**src/rtl/heart_key_stepper.sv**
```systemverilog
// Turns UART bytes into frame-locked one-cycle W/A/S/D step pulses, with a per-direction hold timeout.
// Optional feature: define HEART_KEY_IMMEDIATE_STEP_EN for an extra step on a fresh key press.
module heart_key_stepper #(
    parameter int HOLD_FRAMES = 8,
    parameter int STEP_DIV    = 1
) (
    input  logic       i_clk,
    input  logic       i_rst_n,
    input  logic [7:0] i_rx_data,
    input  logic       i_rx_valid,
    input  logic       i_ani_stb,
    output logic       o_w_key,
    output logic       o_a_key,
    output logic       o_s_key,
    output logic       o_d_key,
    output logic [3:0] o_held
);

    localparam logic [7:0] HOLD_INIT = 8'(HOLD_FRAMES);
    localparam logic [7:0] DIV_LAST  = 8'(STEP_DIV - 1);

    // Returns {release_all, load[D,S,A,W]}; unknown bytes decode to nothing.
    function automatic logic [4:0] decode_byte(input logic [7:0] b);
        logic [4:0] r;
        case (b)
            8'h77, 8'h57: r = 5'b0_0001;
            8'h61, 8'h41: r = 5'b0_0010;
            8'h73, 8'h53: r = 5'b0_0100;
            8'h64, 8'h44: r = 5'b0_1000;
            8'h20:        r = 5'b1_0000;
            default:      r = 5'b0_0000;
        endcase
        return r;
    endfunction

    logic [7:0] cnt_r      [4];
    logic [7:0] cnt_next_s [4];
    logic [7:0] div_r;
    logic [7:0] div_next_s;
    logic [3:0] held_r;
    logic [3:0] held_next_s;
    logic [3:0] key_r;
    logic [3:0] key_next_s;
    logic [3:0] load_s;
    logic [3:0] clear_s;
    logic       release_s;
    logic       qual_s;

    // Byte decode; a direction load also clears its opposite (W<->S, A<->D).
    always_comb begin
        load_s    = 4'b0000;
        release_s = 1'b0;
        if (i_rx_valid) begin
            {release_s, load_s} = decode_byte(i_rx_data);
        end else begin
            {release_s, load_s} = 5'b0_0000;
        end
        clear_s = {4{release_s}} | {load_s[1:0], load_s[3:2]};
    end

    // Hold counters: clear beats load beats strobe decrement.
    always_comb begin
        for (int k = 0; k < 4; k++) begin
            cnt_next_s[k] = cnt_r[k];
            if (clear_s[k]) begin
                cnt_next_s[k] = 8'd0;
            end else if (load_s[k]) begin
                cnt_next_s[k] = HOLD_INIT;
            end else if (i_ani_stb && (cnt_r[k] != 8'd0)) begin
                cnt_next_s[k] = cnt_r[k] - 8'd1;
            end else begin
                cnt_next_s[k] = cnt_r[k];
            end
            held_next_s[k] = (cnt_next_s[k] != 8'd0);
        end
    end

    // Step divider and pulse decision, using the held state registered before this cycle.
    always_comb begin
        div_next_s = div_r;
        qual_s     = i_ani_stb && (div_r == 8'd0);
        if (i_ani_stb) begin
            div_next_s = (div_r >= DIV_LAST) ? 8'd0 : (div_r + 8'd1);
        end else begin
            div_next_s = div_r;
        end
        key_next_s = qual_s ? held_r : 4'b0000;
`ifdef HEART_KEY_IMMEDIATE_STEP_EN
        // A fresh press merges with any strobe pulse into one pulse.
        key_next_s = key_next_s | (load_s & ~held_r);
`endif
    end

    // State and output registers with synchronous active-low reset.
    always_ff @(posedge i_clk) begin
        if (!i_rst_n) begin
            for (int k = 0; k < 4; k++) begin
                cnt_r[k] <= 8'd0;
            end
            div_r  <= 8'd0;
            held_r <= 4'b0000;
            key_r  <= 4'b0000;
        end else begin
            for (int k = 0; k < 4; k++) begin
                cnt_r[k] <= cnt_next_s[k];
            end
            div_r  <= div_next_s;
            held_r <= held_next_s;
            key_r  <= key_next_s;
        end
    end

    assign o_held  = held_r;
    assign o_w_key = key_r[0];
    assign o_a_key = key_r[1];
    assign o_s_key = key_r[2];
    assign o_d_key = key_r[3];

endmodule

```
**config.mk**
```make
export PLATFORM = asap7
export DESIGN_NAME = heart_key_stepper
export DESIGN_NICKNAME = d
export VERILOG_FILES = /design/src/rtl/heart_key_stepper.sv
export SDC_FILE = /design/constraint.sdc
export NUM_CORES = 1
export LEC_CHECK = 0
export ABC_AREA = 0
export ABC_CLOCK_PERIOD_IN_PS = 290
export BUFFER_PORTS_ARGS = -buffer_cell BUFx2_ASAP7_75t_R
export CAP_MARGIN = 20
export CORE_ASPECT_RATIO = 0.75
export CORE_MARGIN = 1.2
export CORE_UTILIZATION = 30
export CORNER = TC
export DETAILED_ROUTE_END_ITERATION = 7
export PLACE_DENSITY = 0.53
export SYNTH_ARGS = -nofsm -noshare
export SYNTH_HDL_FRONTEND = slang
export SYNTH_SLANG_ARGS = --single-unit
```
**constraint.sdc**
```tcl
# times in ps, capacitances in fF
create_clock -name i_clk -period 290 [get_ports i_clk]
set_clock_uncertainty 10 [all_clocks]
set_input_delay 29 -clock i_clk [delete_from_list [all_inputs] [get_ports i_clk]]
set_output_delay 29 -clock i_clk [all_outputs]
set_load 1 [all_outputs]
```
After elaboration in Yosys (flattened, before gate mapping)
Memory sizes are Yosys's and may differ from the RTL's.
Cells that the tools add are included.
{ "totals": {"ff_bits": 8, "mem_bits_rw": 32, "input_bits": 12, "out_inout_bits": 8, "word_cells": 59, "mem_count": 1} }
{ "mem_list": {"columns": ["memory", "words", "word_bits", "rd", "rd_clocked_by_memory_dff", "wr", "line_no", "source"], "rows": [
  ["cnt_r", 4, 8, 4, 0, 4, "36", "logic [7:0] cnt_r [4];"]
]} }
{ "classes": {"addsub": 4, "n_eq_ne": 9, "muxes": 21, "bitwise": 5, "n_reduce_logical": 17} }
{ "op_table": {"columns": ["operator", "n"], "rows": [
  ["$mux 8", 16],
  ["$eq 8x7->1 const B", 8],
  ["$reduce_bool 8->1", 8],
  ["$sub 8x1->8 const B", 4],
  ["$pmux 5 s5", 1],
  ["$eq 8x6->1 const B", 1],
  ["$reduce_or 2->1", 4],
  ["$logic_and 1x1->1", 4],
  ["$mux 4", 1],
  ["$or 1x1->1", 4],
  ["$or 4x4->4", 1],
  ["$mux 1", 3],
  ["$reduce_and 2->1", 1]
]} }

Depth between registers and ports, before layout
Gate-level depths: netlist of the first run.
{ "logic_depth": {"word_depth": 7, "depth_mapped": 7, "mapped_depth_nobuf": 5} }

Least setup slack after synthesis of the first run
No wires, ideal clock.
{ "synth_timing": {"path_type": "flip-flop to flip-flop", "start": "memory cnt_r[2][3]", "end": "register held_r[2], in the netlist o_held[2]", "setup_time_ps": 6.2, "arrival_ps": 249.0, "t_required_ps": 273.8, "setup_slack_ps": 24.8, "path_stages_with_launch": 6, "path_buffers": 0, "synth_period_minus_slack_ps": 265.2, "path_cell_list": "DFFHQNx1 -> AND5x2 -> AND3x1 -> XNOR2x2 -> OR5x1 -> OA31x2"} }
{ "synth_lines": {"columns": ["element", "line_no", "source"], "rows": [
  ["start: declaration", "36", null],
  ["end signal: assignment", "108", "held_r <= held_next_s;"],
  ["end: declaration", "40", "logic [3:0] held_r;"]
]} }

==> results of run 1 <==
report_power, final:
part	leakage, nW	total [mW]	switching [mW]	internal (mW)
clock	1.35	0.121	0.0551	0.0663
sequential	8.83	0.250	0.0336	0.217
combinational	25.0	0.290	0.126	0.164
total	35.2	0.661	0.215	0.447
worst max-delay path, stage by stage, from the launching register on:
cell and delay (ps):
DFFHQNx1_ASAP7_75t_R 68, AND5x2_ASAP7_75t_R 51, AND3x1_ASAP7_75t_R 36, XNOR2x2_ASAP7_75t_R 39
OR5x1_ASAP7_75t_R 43, OA31x2_ASAP7_75t_R 25
flip-flops by register name, indices dropped and copies added (netlist names):
name,cells
cnt_r,32
key_r,4
o_held,4
routing by layer:
layer  routed length, um  global-route usage, %
M2                   306                   12.1
M4                    49                   2.18
M5                     7                  0.843
M3                   218                   6.58
M7                     0                      0
M6                     0                      0
layout by cell type (no fill, tap or decap), types with 3 or more instances in the layout:
cell	instances
INVx1_ASAP7_75t_R	29
OA211x2_ASAP7_75t_R	7
BUFx2_ASAP7_75t_R	19
AO21x1_ASAP7_75t_R	11
BUFx3_ASAP7_75t_R	14
NAND3x1_ASAP7_75t_R	3
AND4x1_ASAP7_75t_R	8
OR2x2_ASAP7_75t_R	4
AND5x2_ASAP7_75t_R	4
OA31x2_ASAP7_75t_R	4
AND5x1_ASAP7_75t_R	5
NOR2x1_ASAP7_75t_R	16
BUFx4_ASAP7_75t_R	5
XNOR2x2_ASAP7_75t_R	4
OA21x2_ASAP7_75t_R	10
AND2x2_ASAP7_75t_R	19
OR5x1_ASAP7_75t_R	4
AND3x1_ASAP7_75t_R	26
XOR2x2_ASAP7_75t_R	4
NAND2x1_ASAP7_75t_R	17
AOI21x1_ASAP7_75t_R	7
DFFHQNx1_ASAP7_75t_R	40
final cells by class:
| type | instances | area (um2) | area share [%] |
|---|---|---|---|
| clock buffer | 8 | 1.04 | 2.76 |
| inverter | 29 | 1.27 | 3.38 |
| multi-input combinational | 172 | 19.0 | 50.8 |
| sequential | 40 | 11.7 | 31.1 |
| tap | 64 | 1.87 | 4.98 |
| timing repair buffer | 33 | 2.61 | 6.96 |
logic make-up (layout without fill, tap and decap cells):
family	Yosys count	in the layout
and+or+nand+nor	113	113
buffers and inverters	35	70
xor gates and xnor gates	9	9
DFF	40	40
AOI/OAI and AO/OA	50	50
worst max-delay path by stage:
| stage | startpoint | endpoint | slack [ps] |
|---|---|---|---|
| finish | cnt_r[2][1] | o_held[2] | 17 |
| global route | cnt_r[2][1] | o_held[2] | 13 |
| CTS | cnt_r[2][1] | o_held[2] | 17 |
| floorplan | cnt_r[2][3] | o_held[2] | 25 |
| global placement | cnt_r[2][1] | o_held[2] | 22 |
| detailed placement | cnt_r[2][1] | o_held[2] | 21 |
metrics by stage:
| step | area, um2 | instances | hold WS [ps] |
|---|---|---|---|
| global route | 37.5 | 346 | 13.1 |
| global placement | 36.5 | 338 | 44.4 |
| floorplan | 32.5 | 247 | 41.7 |
| finish | 37.5 | 346 | 12.9 |
| detailed placement | 36.5 | 338 | 44.8 |
| CTS | 37.5 | 346 | 12.3 |
==> impl_table.tex, run 1 <==
\begin{tabular}{lr}
\hline
Metric & Value \\
\hline
\multicolumn{2}{l}{\textbf{Logic synthesis}} \\
\quad Dominant combinational cell family by area after synthesis & simple AND/OR/NAND/NOR gates \\
\quad Sequential element share of the synthesized area & between 30\% and 40\% \\
\quad Main synth FF type & DFFHQNx1\_ASAP7\_75t\_R \\
\quad Flip-flop and latch count after synthesis & 40 \\
\quad Number of instances in the synthesized netlist & about 250 \\
\quad Top-area cell type share of the netlist area & 35.9\% \\
\quad Area share of xor/xnor cells in the synthesized design & under 10\% \\
\quad Most common cell in the synthesized netlist & DFFHQNx1\_ASAP7\_75t\_R \\
\quad Synth cell types & 37 \\
\quad Avg Synthesized Cell Area & about 0.13 um2 \\
\quad Largest area contributor in the netlist & DFFHQNx1\_ASAP7\_75t\_R \\
\quad Most frequent cells after synthesis & DFFHQNx1\_ASAP7\_75t\_R (40), INVx1\_ASAP7\_75t\_R (29), AND3x1\_ASAP7\_75t\_R (26) \\
\quad Simple logic cell fraction of the synthesized area & $\sim$35\% \\
\quad Synth area leaders & DFFHQNx1\_ASAP7\_75t\_R (36\%), AND3x1\_ASAP7\_75t\_R (7.0\%), AND2x2\_ASAP7\_75t\_R (5.1\%), NAND2x1\_ASAP7\_75t\_R (4.6\%), NOR2x1\_ASAP7\_75t\_R (4.3\%) \\
\quad Synthesized-area fraction occupied by adder cells & 0\% \\
\quad Count of warnings emitted by yosys & 1 \\
\quad Share of flip-flops with an asynchronous set or reset & 0\% \\
\quad Complex-gate fraction of the synthesized area & 18.7\% \\
\quad Cell Area, Synth & roughly 33 um2 \\
\quad Synthesized Nets & $\sim$260 \\
\multicolumn{2}{l}{\textbf{Min path}} \\
\quad Depth of the worst hold-timing path & 3 \\
\quad Class of the tightest hold or removal check & in -> reg \\
\quad Source of the worst hold timing path & i\_rst\_n \\
\quad Worst Hold Path EP & cnt\_r[3][6] \\
\multicolumn{2}{l}{\textbf{Critical path}} \\
\quad Reg-to-reg setup timing slack & between 15 and 20 ps \\
\quad Critical Path Sink Type & register \\
\quad Register-to-Register Path Depth & 5 \\
\quad Highest net fanout along the worst path & 6 \\
\quad Startpoint type of the worst setup path & register \\
\quad Critical path class & reg -> reg \\
\quad Critical path arrival & 318 ps \\
\quad Worst reg2reg path endpoint & o\_held[2] \\
\quad Required time of the critical path & about 340 ps \\
\quad Source of the worst register-to-register timing path & cnt\_r[2][1] \\
\multicolumn{2}{l}{\textbf{Clock tree}} \\
\quad Cell at the root of the clock tree & BUFx4\_ASAP7\_75t\_R \\
\quad Number of H-tree levels & 2 \\
\quad Cts bufs inserted & 5 \\
\quad Setup Fix Bufs, Post-CTS & 0 \\
\quad Clk sink count & 40 \\
\quad Hold buffer count at cts & 0 \\
\quad Buffer depth of the longest clock path & 2 \\
\quad Clk slew on worst S/H paths & approximately 24 ps \\
\quad Number of gates given a new drive strength after cts & 0 \\
\quad CTS tree & done \\
\quad Source-to-sink clock delay at the later pin of the worst-skew pair & approximately 57 ps \\
\multicolumn{2}{l}{\textbf{Route}} \\
\quad DR vias/cell & 6.40 \\
\quad Number of antenna-violating nets in the routed design & 0 \\
\quad Routed vias & approximately 2,200 \\
\quad TritonRoute pass-1 iters & 4 \\
\quad Routed Wire Length & approximately 580 um \\
\quad DRC Markers & 0 \\
\quad Wire length per cell after detailed routing & approximately 1.7 um \\
\quad Number of DRC violations after detailed-routing iteration 0 & 39 \\
\multicolumn{2}{l}{\textbf{Cells and area}} \\
\quad Share of layout cells above drive strength 1 & a little over a third \\
\quad NumNets Final & slightly below 300 \\
\quad Fillers & 495 \\
\quad Total inserted antenna cells & 0 \\
\quad Finished Core Util & 36.4\% \\
\quad Growth of design area from synthesis to finish & 15.3\% \\
\multicolumn{2}{l}{\textbf{STA}} \\
\quad Time the worst path needs with I/O delays and setup & approximately 270 ps \\
\quad Post-layout worst setup margin & 17.3 ps \\
\quad Final setup vio count & 0 \\
\quad Max Fclk & between 3000 and 4000 MHz \\
\quad Number of hold violations in the final report & 0 \\
\quad Number of max-slew violations in the final report & 0 \\
\quad Final Cycle Share & approximately 94\% \\
\quad Sum of negative setup slack & 0 ps \\
\quad Max-slew headroom & a little under three quarters \\
\quad Worst Tran Pin Value & approximately 90 ps \\
\quad Setup repair after global routing missed its margin & no \\
\multicolumn{2}{l}{\textbf{Place}} \\
\quad Pre-CTS WS & about 21 ps \\
\quad Port buffer count & 19 \\
\quad HPWL after detailed placement & around 440 um \\
\quad Global placer's final weighted congestion & 0.517 \\
\multicolumn{2}{l}{\textbf{Run status}} \\
\quad Status & completed \\
\multicolumn{2}{l}{\textbf{Die}} \\
\quad Standard-cell row count & 32 \\
\quad Core region area & between 100 and 150 um2 \\
\quad Number of top-level pins & 20 \\
\quad Die Span Y & 11.4 um \\
\quad Width of the die & between 10 and 15 um \\
\quad Die outline area & around 160 um2 \\
\quad Effective utilization at floorplan & between 30\% and 40\% \\
\multicolumn{2}{l}{\textbf{GRT}} \\
\quad Via count of the first global-routing pass & approximately 2,000 \\
\quad Global-route wire length before repair & 955 um \\
\quad Maximum number of pins on one net before global-route repair & 20 \\
\quad Aggregate global routing overflow & 0 \\
\quad GRT Total Usage & about 4.4\% \\
\multicolumn{2}{l}{\textbf{Power and ir drop}} \\
\quad Leak Pwr & 35.2 nW \\
\quad PnR Total Power & about 0.66 mW \\
\quad Maximum VDD drop & about 3.7 mV \\
\quad Cell Pwr Density & about 18,000 nW/um2 \\
\multicolumn{2}{l}{\textbf{Run}} \\
\quad Max cap viols & 0 \\
\hline
\end{tabular}
(Power assumes the default switching activity.)
==> run 2, diff against run 1 <==
Settings changed: CORE_ASPECT_RATIO 0.75 to 1.5.
==> run 2 against run 1 <==
Combinational power about the same. Setup slack got worse by 0.76 ps. Register-to-register slack about the same. Largest cell class unchanged. Utilization increased by 0.34 points. Worst hold slack improved by 1.2 ps. Critical endpoint unchanged. Highest routed layer unchanged.
==> impl_table.tex, run 2 (synthesized netlist as in run 1, its figures left out) <==
\begin{tabular}{lr}
\hline
Metric & Value \\
\hline
\multicolumn{2}{l}{\textbf{Cells and area}} \\
\quad Area occupied by multi-input gates & 19.0 um2 (unchanged) \\
\quad Most used cells in the layout excluding fill and tap cells & DFFHQNx1\_ASAP7\_75t\_R (40), INVx1\_ASAP7\_75t\_R (29), AND3x1\_ASAP7\_75t\_R (26) \\
\quad Total inserted antenna cells & 0 (unchanged) \\
\quad Share of layout cells above drive strength 1 & 36.7\% (+0.22 points) \\
\quad Total non-filler cell area in the finished layout & 38.4 um2 (+2.4\%) \\
\quad Number of flip-flops under the largest register name & 32 (unchanged) \\
\quad Number of cells in the finished layout apart from fillers & 375 (+8.4\%) \\
\quad NumNets Final & 294 (+0.34\%) \\
\quad Growth of design area from synthesis to finish & 18.1\% \\
\quad FF+latch area & 11.7 um2 (unchanged) \\
\quad Most common library cell in the layout ignoring fill and taps & DFFHQNx1\_ASAP7\_75t\_R \\
\quad Fillers & 525 (+6.1\%) \\
\quad Largest register by flop count & cnt\_r \\
\multicolumn{2}{l}{\textbf{Route}} \\
\quad Number of DRC violations after detailed-routing iteration 0 & 26 (-33\%) \\
\quad Number of antenna-violating nets in the routed design & 0 (unchanged) \\
\quad DRC Markers & 0 (unchanged) \\
\quad DR vias/cell & 5.86 (-8.4\%) \\
\quad TritonRoute pass-1 iters & 4 (unchanged) \\
\quad Routed vias & 2,198 (-0.72\%) \\
\quad Routed Wire Length & 606 um (+4.1\%) \\
\quad Wire length per cell after detailed routing & 1.62 um (-3.9\%) \\
\multicolumn{2}{l}{\textbf{Place}} \\
\quad Global placer's final weighted congestion & 0.572 (+11\%) \\
\quad Post-Place Cells & 367 (+8.6\%) \\
\quad HPWL after detailed placement & 474 um (+7.3\%) \\
\quad Port buffer count & 19 (unchanged) \\
\quad Placed standard-cell area & 37.4 um2 (+2.5\%) \\
\multicolumn{2}{l}{\textbf{Clock tree}} \\
\quad Buffer depth of the longest clock path & 2 (unchanged) \\
\quad Clk sink count & 40 (unchanged) \\
\quad Cell at the root of the clock tree & BUFx4\_ASAP7\_75t\_R \\
\quad Number of H-tree levels & 2 (unchanged) \\
\quad CTS tree & done \\
\quad Number of gates given a new drive strength after cts & 0 (unchanged) \\
\quad Setup Fix Bufs, Post-CTS & 0 (unchanged) \\
\quad Source-to-sink clock delay at the later pin of the worst-skew pair & 56 ps (about the same) \\
\quad Hold buffer count at cts & 0 (unchanged) \\
\quad Cts bufs inserted & 5 (unchanged) \\
\quad Clk slew on worst S/H paths & 24 ps (about the same) \\
\multicolumn{2}{l}{\textbf{Critical path}} \\
\quad Slowest cell delay on critical path & 67 ps (about the same) \\
\quad Critical path class & reg -> reg \\
\quad Highest net fanout along the worst path & 6 (unchanged) \\
\quad Startpoint type of the worst setup path & register \\
\quad Critical Path Sink Type & register \\
\quad Family of cells with the greatest summed delay on the critical path & simple AND/OR/NAND/NOR gates \\
\quad Ordered cell list for the critical path & AND5x2 > AND3x1 > XNOR2x2 > OR5x1 > OA31x2 \\
\quad Required time of the critical path & 334 ps (-2 ps) \\
\quad Critical-path cell with the highest stage delay & DFFHQNx1\_ASAP7\_75t\_R \\
\quad Critical path arrival & 317 ps (about the same) \\
\quad Buffers plus inverters on the worst setup path & 0 (unchanged) \\
\multicolumn{2}{l}{\textbf{Die}} \\
\quad Die outline area & 165 um2 (+0.32\%) \\
\quad Die Span Y & 15.2 um (+33\%) \\
\quad Core region area & 105 um2 (+1.5\%) \\
\quad Width of the die & 10.9 um (-24\%) \\
\quad Number of top-level pins & 20 (unchanged) \\
\quad Standard-cell row count & 46 (+44\%) \\
\quad Effective utilization at floorplan & 31.1\% (-0.46 points) \\
\multicolumn{2}{l}{\textbf{Power and ir drop}} \\
\quad Power spent charging and discharging nets & 0.216 mW (+0.64\%) \\
\quad Fraction of power consumed by sequential logic & 37.7\% (about the same) \\
\quad PnR Total Power & 0.663 mW (+0.25\%) \\
\quad Cell Pwr Density & 17,300 nW/um2 (-2.1\%) \\
\quad Switching share of power & 32.6\% (+0.13 points) \\
\quad Leak Pwr & 35.3 nW (+0.29\%) \\
\quad Internal cell power & 0.447 mW (about the same) \\
\quad Maximum VDD drop & 3.35 mV (-9.5\%) \\
\quad Part of the power in combinational logic & 43.9\% (about the same) \\
\quad Fraction of power consumed by the clock network & 18.3\% (about the same) \\
\multicolumn{2}{l}{\textbf{STA}} \\
\quad Final-layout worst hold slack & 14.1 ps (+1.19 ps) \\
\quad Worst Tran Pin Value & 89.0 ps (-3.73 ps) \\
\quad Number of max-slew violations in the final report & 0 (unchanged) \\
\quad Max-slew headroom & 72.2\% (+1.2 points) \\
\quad Max Fclk & 3660 MHz (-0.28\%) \\
\quad Number of hold violations in the final report & 0 (unchanged) \\
\quad Sum of negative setup slack & 0 ps (unchanged) \\
\quad Time the worst path needs with I/O delays and setup & 273 ps (+0.758 ps) \\
\quad Final setup vio count & 0 (unchanged) \\
\quad Final Cycle Share & 94.3\% (+0.26 points) \\
\quad Setup repair after global routing missed its margin & no \\
\multicolumn{2}{l}{\textbf{GRT}} \\
\quad GRT Total Usage & 4.63\% (+0.23 points) \\
\quad Aggregate global routing overflow & 0 (unchanged) \\
\quad Routing usage on M4 & 1.41\% (-0.77 points) \\
\quad Global-route wire length before repair & 982 um (+2.8\%) \\
\quad M2 usage in global routing & 9.96\% (-2.1 points) \\
\quad Maximum number of pins on one net before global-route repair & 20 (unchanged) \\
\quad Via count of the first global-routing pass & 2,141 (+7.9\%) \\
\quad GR Layer Usage M3 & 9.38\% (+2.8 points) \\
\quad GR peak layer & M2 \\
\multicolumn{2}{l}{\textbf{Run}} \\
\quad Max cap viols & 0 (unchanged) \\
\multicolumn{2}{l}{\textbf{Min path}} \\
\quad Class of the tightest hold or removal check & in -> reg \\
\multicolumn{2}{l}{\textbf{Run status}} \\
\quad Status & completed \\
\hline
\end{tabular}
-- run 2: cell count changes in the layout (fill, tap and decap cells not counted), sizes merged --
| cell | before | now |
|---|---|---|
| BUF | 41 | 42 |
-- run 2: worst paths after layout --
kind	start	endpoint	slack (ps)	depth (start not counted)
setup / recovery	cnt_r[2][1]	o_held[2]	17	5
hold / removal	i_rst_n	cnt_r[3][6]	14	3
hold reg to reg	o_held[1]	key_r[1]	45	1
setup reg to reg	cnt_r[2][1]	o_held[2]	17	5
-- run 2: worst reg2reg max path, stage delays in order, from the launching register on --
cell	delay, ps
DFFHQNx1_ASAP7_75t_R	67
AND5x2_ASAP7_75t_R	50
AND3x1_ASAP7_75t_R	36
XNOR2x2_ASAP7_75t_R	39
OR5x1_ASAP7_75t_R	44
OA31x2_ASAP7_75t_R	25
-- run 2: power by group through the flow --
stage | clock, mW | sequential, mW | combinational, mW
6_report | 0.122 | 0.250 | 0.291
3_3_place_gp | 0 | 0.258 | 0.293
3_5_place_dp | 0 | 0.258 | 0.292
4_1_cts | 0.124 | 0.251 | 0.293
5_1_grt | 0.129 | 0.253 | 0.307
2_1_floorplan | 0 | 0.254 | 0.258
-- run 2: final cells by class --
class	count	area share, %
well taps	92	6.99
clock buffers	8	2.70
multi-input cells	172	49.6
inverters	29	3.30
flip-flops and latches	40	30.4
repair buffers	34	7.03
-- run 2: stage by stage --
step / utilization, % / worst slack [ps]
2_1_floorplan: - / 24.9
3_3_place_gp: 35.7 / 23.7
3_5_place_dp: 35.7 / 21.5
4_1_cts: 36.7 / 17.3
5_1_grt: 36.7 / 13.0
6_report: 36.7 / 16.5
-- run 2: routing by layer --
metal  routed length, um  share of wire [%]
M7                     0                  0
M6                     0                  0
M5                    12                2.0
M4                    36                5.9
M3                   299                 49
M2                   257                 42
==> run 3, diff against run 2 <==
Settings changed: ABC_AREA 0 to 1, PLACE_DENSITY 0.53 to 0.52.
==> run 3 against run 2 <==
Synthesized area grew 27%. Sequential share of layout area is 5.7 points lower. Critical path depth increased by 3. Via count up 16%. Combinational power grew to 2.9 times the previous value. Critical path type unchanged. Non-clock buffer count rose by 6. First-iteration DRC count rose by 3.8%. Routed wire length increased by 19%. Design area rose by 23%. Setup slack got worse by 1.8 ps.
==> impl_table.tex, run 3 <==
\begin{tabular}{lr}
\hline
Metric & Value \\
\hline
\multicolumn{2}{l}{\textbf{STA}} \\
\quad Sum of negative setup slack & 0 ps (unchanged) \\
\quad Final Cycle Share & 94.9\% (+0.61 points) \\
\quad Number of hold violations in the final report & 0 (unchanged) \\
\quad Post-layout worst setup margin & 14.8 ps (-1.76 ps) \\
\quad Time the worst path needs with I/O delays and setup & 275 ps (+1.76 ps) \\
\quad Final-layout worst hold slack & 15.0 ps (+0.876 ps) \\
\quad Max Fclk & 3630 MHz (-0.64\%) \\
\quad Final setup vio count & 0 (unchanged) \\
\quad Worst Tran Pin Value & 94.3 ps (+5.25 ps) \\
\quad Number of max-slew violations in the final report & 0 (unchanged) \\
\quad Setup repair after global routing missed its margin & no \\
\quad Max-slew headroom & 70.5\% (-1.6 points) \\
\multicolumn{2}{l}{\textbf{GRT}} \\
\quad Global-route wire length before repair & 1170 um (+19\%) \\
\quad Maximum number of pins on one net before global-route repair & 21 (+5.0\%) \\
\quad GRT Total Usage & 4.53\% (-0.10 points) \\
\quad Via count of the first global-routing pass & 2,523 (+18\%) \\
\quad Aggregate global routing overflow & 0 (unchanged) \\
\multicolumn{2}{l}{\textbf{Cells and area}} \\
\quad Share of layout cells above drive strength 1 & 29.3\% (-7.4 points) \\
\quad Largest register by flop count & cnt\_r \\
\quad Total non-filler cell area in the finished layout & 47.3 um2 (+23\%) \\
\quad Number of flip-flops under the largest register name & 32 (unchanged) \\
\quad Fillers & 660 (+26\%) \\
\quad Most used cells in the layout excluding fill and tap cells & INVx1\_ASAP7\_75t\_R (50), NOR2x1\_ASAP7\_75t\_R (44), DFFHQNx1\_ASAP7\_75t\_R (40) \\
\quad Finished Core Util & 35.5\% (-1.2 points) \\
\quad Most common library cell in the layout ignoring fill and taps & INVx1\_ASAP7\_75t\_R \\
\quad Total inserted antenna cells & 0 (unchanged) \\
\quad Number of cells in the finished layout apart from fillers & 469 (+25\%) \\
\quad NumNets Final & 377 (+28\%) \\
\quad Growth of design area from synthesis to finish & 14.7\% \\
\multicolumn{2}{l}{\textbf{Clock tree}} \\
\quad Buffer depth of the longest clock path & 2 (unchanged) \\
\quad Cts bufs inserted & 5 (unchanged) \\
\quad Number of H-tree levels & 2 (unchanged) \\
\quad Hold buffer count at cts & 0 (unchanged) \\
\quad Number of gates given a new drive strength after cts & 0 (unchanged) \\
\quad CTS tree & done \\
\quad Clk sink count & 40 (unchanged) \\
\quad Clk slew on worst S/H paths & 25 ps (about the same) \\
\quad Setup Fix Bufs, Post-CTS & 0 (unchanged) \\
\quad Cell at the root of the clock tree & BUFx4\_ASAP7\_75t\_R \\
\quad Source-to-sink clock delay at the later pin of the worst-skew pair & 57 ps (about the same) \\
\multicolumn{2}{l}{\textbf{Logic synthesis}} \\
\quad Sequential element share of the synthesized area & 28.3\% (-7.6 points) \\
\quad Simple logic cell fraction of the synthesized area & 37.7\% (+2.3 points) \\
\quad Synthesized-area fraction occupied by adder cells & 0\% (unchanged) \\
\quad Synth cell types & 24 (-35\%) \\
\quad Count of warnings emitted by yosys & 1 (unchanged) \\
\quad Most frequent cells after synthesis & INVx1\_ASAP7\_75t\_R (50), NOR2x1\_ASAP7\_75t\_R (44), DFFHQNx1\_ASAP7\_75t\_R (40) \\
\quad Cell Area, Synth & 41.3 um2 (+27\%) \\
\quad Flip-flop and latch count after synthesis & 40 (unchanged) \\
\quad Share of flip-flops with an asynchronous set or reset & 0\% (unchanged) \\
\quad Complex-gate fraction of the synthesized area & 20.4\% (+1.7 points) \\
\quad Synthesized Nets & 339 (+31\%) \\
\quad Area share of xor/xnor cells in the synthesized design & 5.09\% (+0.60 points) \\
\quad Avg Synthesized Cell Area & 0.126 um2 (-4.1\%) \\
\quad Number of instances in the synthesized netlist & 327 (+32\%) \\
\quad Main synth FF type & DFFHQNx1\_ASAP7\_75t\_R \\
\quad Dominant combinational cell family by area after synthesis & simple AND/OR/NAND/NOR gates \\
\quad Top-area cell type share of the netlist area & 28.3\% (-7.6 points) \\
\quad Most common cell in the synthesized netlist & INVx1\_ASAP7\_75t\_R \\
\quad Synth area leaders & DFFHQNx1\_ASAP7\_75t\_R (28\%), AOI21x1\_ASAP7\_75t\_R (10\%), NOR2x1\_ASAP7\_75t\_R (9.3\%), NOR3x1\_ASAP7\_75t\_R (6.6\%), OAI21x1\_ASAP7\_75t\_R (5.7\%) \\
\quad Largest area contributor in the netlist & DFFHQNx1\_ASAP7\_75t\_R \\
\multicolumn{2}{l}{\textbf{Place}} \\
\quad HPWL after detailed placement & 583 um (+23\%) \\
\quad Placed standard-cell area & 46.5 um2 (+25\%) \\
\quad Post-Place Cells & 462 (+26\%) \\
\quad Global placer's final weighted congestion & 0.551 (-3.8\%) \\
\quad Port buffer count & 19 (unchanged) \\
\quad Pre-CTS WS & 11.3 ps (-10.2 ps) \\
\multicolumn{2}{l}{\textbf{Route}} \\
\quad Number of DRC violations after detailed-routing iteration 0 & 27 (+3.8\%) \\
\quad DR WL M4 & 17 um (-53\%) \\
\quad M3 wire length & 414 um (+38\%) \\
\quad Routed vias & 2,548 (+16\%) \\
\quad Wire length per cell after detailed routing & 1.54 um (-4.5\%) \\
\quad Number of antenna-violating nets in the routed design & 0 (unchanged) \\
\quad DRC Markers & 0 (unchanged) \\
\quad TritonRoute pass-1 iters & 3 (-1) \\
\quad Routed Wire Length & 724 um (+19\%) \\
\quad Routed M2 length & 271 um (+5.4\%) \\
\quad DR vias/cell & 5.43 (-7.3\%) \\
\multicolumn{2}{l}{\textbf{Critical path}} \\
\quad Critical Path Sink Type & register \\
\quad Critical path arrival & 311 ps (-6 ps) \\
\quad Critical path class & reg -> reg \\
\quad Startpoint type of the worst setup path & register \\
\quad Required time of the critical path & 326 ps (-8 ps) \\
\quad Highest net fanout along the worst path & 7 (+1) \\
\multicolumn{2}{l}{\textbf{Run status}} \\
\quad Status & completed \\
\multicolumn{2}{l}{\textbf{Die}} \\
\quad Die Span Y & 16.8 um (+11\%) \\
\quad Number of top-level pins & 20 (unchanged) \\
\quad Die outline area & 201 um2 (+22\%) \\
\quad Standard-cell row count & 52 (+13\%) \\
\quad Width of the die & 12.0 um (+9.9\%) \\
\quad Core region area & 133 um2 (+28\%) \\
\quad Effective utilization at floorplan & 30.9\% (-0.15 points) \\
\multicolumn{2}{l}{\textbf{Power and ir drop}} \\
\quad PnR Total Power & 1.26 mW (+90\%) \\
\quad Maximum VDD drop & 6.03 mV (+80\%) \\
\quad Leak Pwr & 37.3 nW (+5.8\%) \\
\quad Cell Pwr Density & 26,700 nW/um2 (+55\%) \\
\multicolumn{2}{l}{\textbf{Run}} \\
\quad Max cap viols & 0 (unchanged) \\
\multicolumn{2}{l}{\textbf{Min path}} \\
\quad Class of the tightest hold or removal check & in -> reg \\
\hline
\end{tabular}
==> run 3: cell types whose count changed after synthesis, moves of 8 or more <==
cell	delta
NOR2x1_ASAP7_75t_R	+28
AND3x1_ASAP7_75t_R	-11
NAND2x1_ASAP7_75t_R	+9
AOI21x1_ASAP7_75t_R	+29
AO21x1_ASAP7_75t_R	-11
OA21x2_ASAP7_75t_R	-10
INVx1_ASAP7_75t_R	+21
NAND2x2_ASAP7_75t_R	+9
AND4x1_ASAP7_75t_R	-8
NOR3x1_ASAP7_75t_R	+17
OAI21x1_ASAP7_75t_R	+18
==> run 3: final cells by class <==
class	instances	area (um2)	share of cell area, %
clock buffer	7	0.787	1.66
timing repair buffer	40	3.28	6.93
inverter	55	2.49	5.27
tap	104	3.03	6.41
multi-input combinational	223	26.1	55.1
sequential	40	11.7	24.7
==> run 3: power by group <==
part,internal (mW),total [mW],switching (mW)
logic,0.379,0.844,0.466
clock network,0.0491,0.104,0.0549
registers,0.265,0.314,0.0493
==> run 3: cells by family (layout without fill, tap and decap cells) <==
| group | count (synthesis) | in the layout |
|---|---|---|
| AO/OA/AOI/OAI | 67 | 67 |
| buffers and inverters | 64 | 102 |
| XOR/XNOR | 13 | 13 |
| AND/OR/NAND/NOR | 143 | 143 |
| flip-flops | 40 | 40 |
==> run 3: final timing paths <==
path | to | depth (start not counted) | from | slack (ps)
worst max-delay path | o_held[3] | 8 | cnt_r[3][1] | 15
worst min-delay path | key_r[0] | 3 | i_ani_stb | 15
worst min register to register | key_r[0] | 2 | o_held[0] | 46
worst max register to register | o_held[3] | 8 | cnt_r[3][1] | 15
==> run 3: worst max-delay path, cell delays in order (launching register included) <==
cell                  delay (ps)
DFFHQNx1_ASAP7_75t_R          72
NAND2x2_ASAP7_75t_R           26
NOR2x2_ASAP7_75t_R            24
AOI21x1_ASAP7_75t_R           42
AND2x2_ASAP7_75t_R            36
NOR2x1_ASAP7_75t_R            12
AOI21x1_ASAP7_75t_R           14
NOR2x1_ASAP7_75t_R            15
AOI21x1_ASAP7_75t_R           12
==> run 3: layer usage <==
metal	global-route usage [%]	part of all wire (%)	up-vias
M3	10.6	57	41
M5	1.73	2.6	0
M1	-	-	1109
M7	0	0	-
M6	0	0	0
M4	0.853	2.3	13
M2	8.47	37	1385
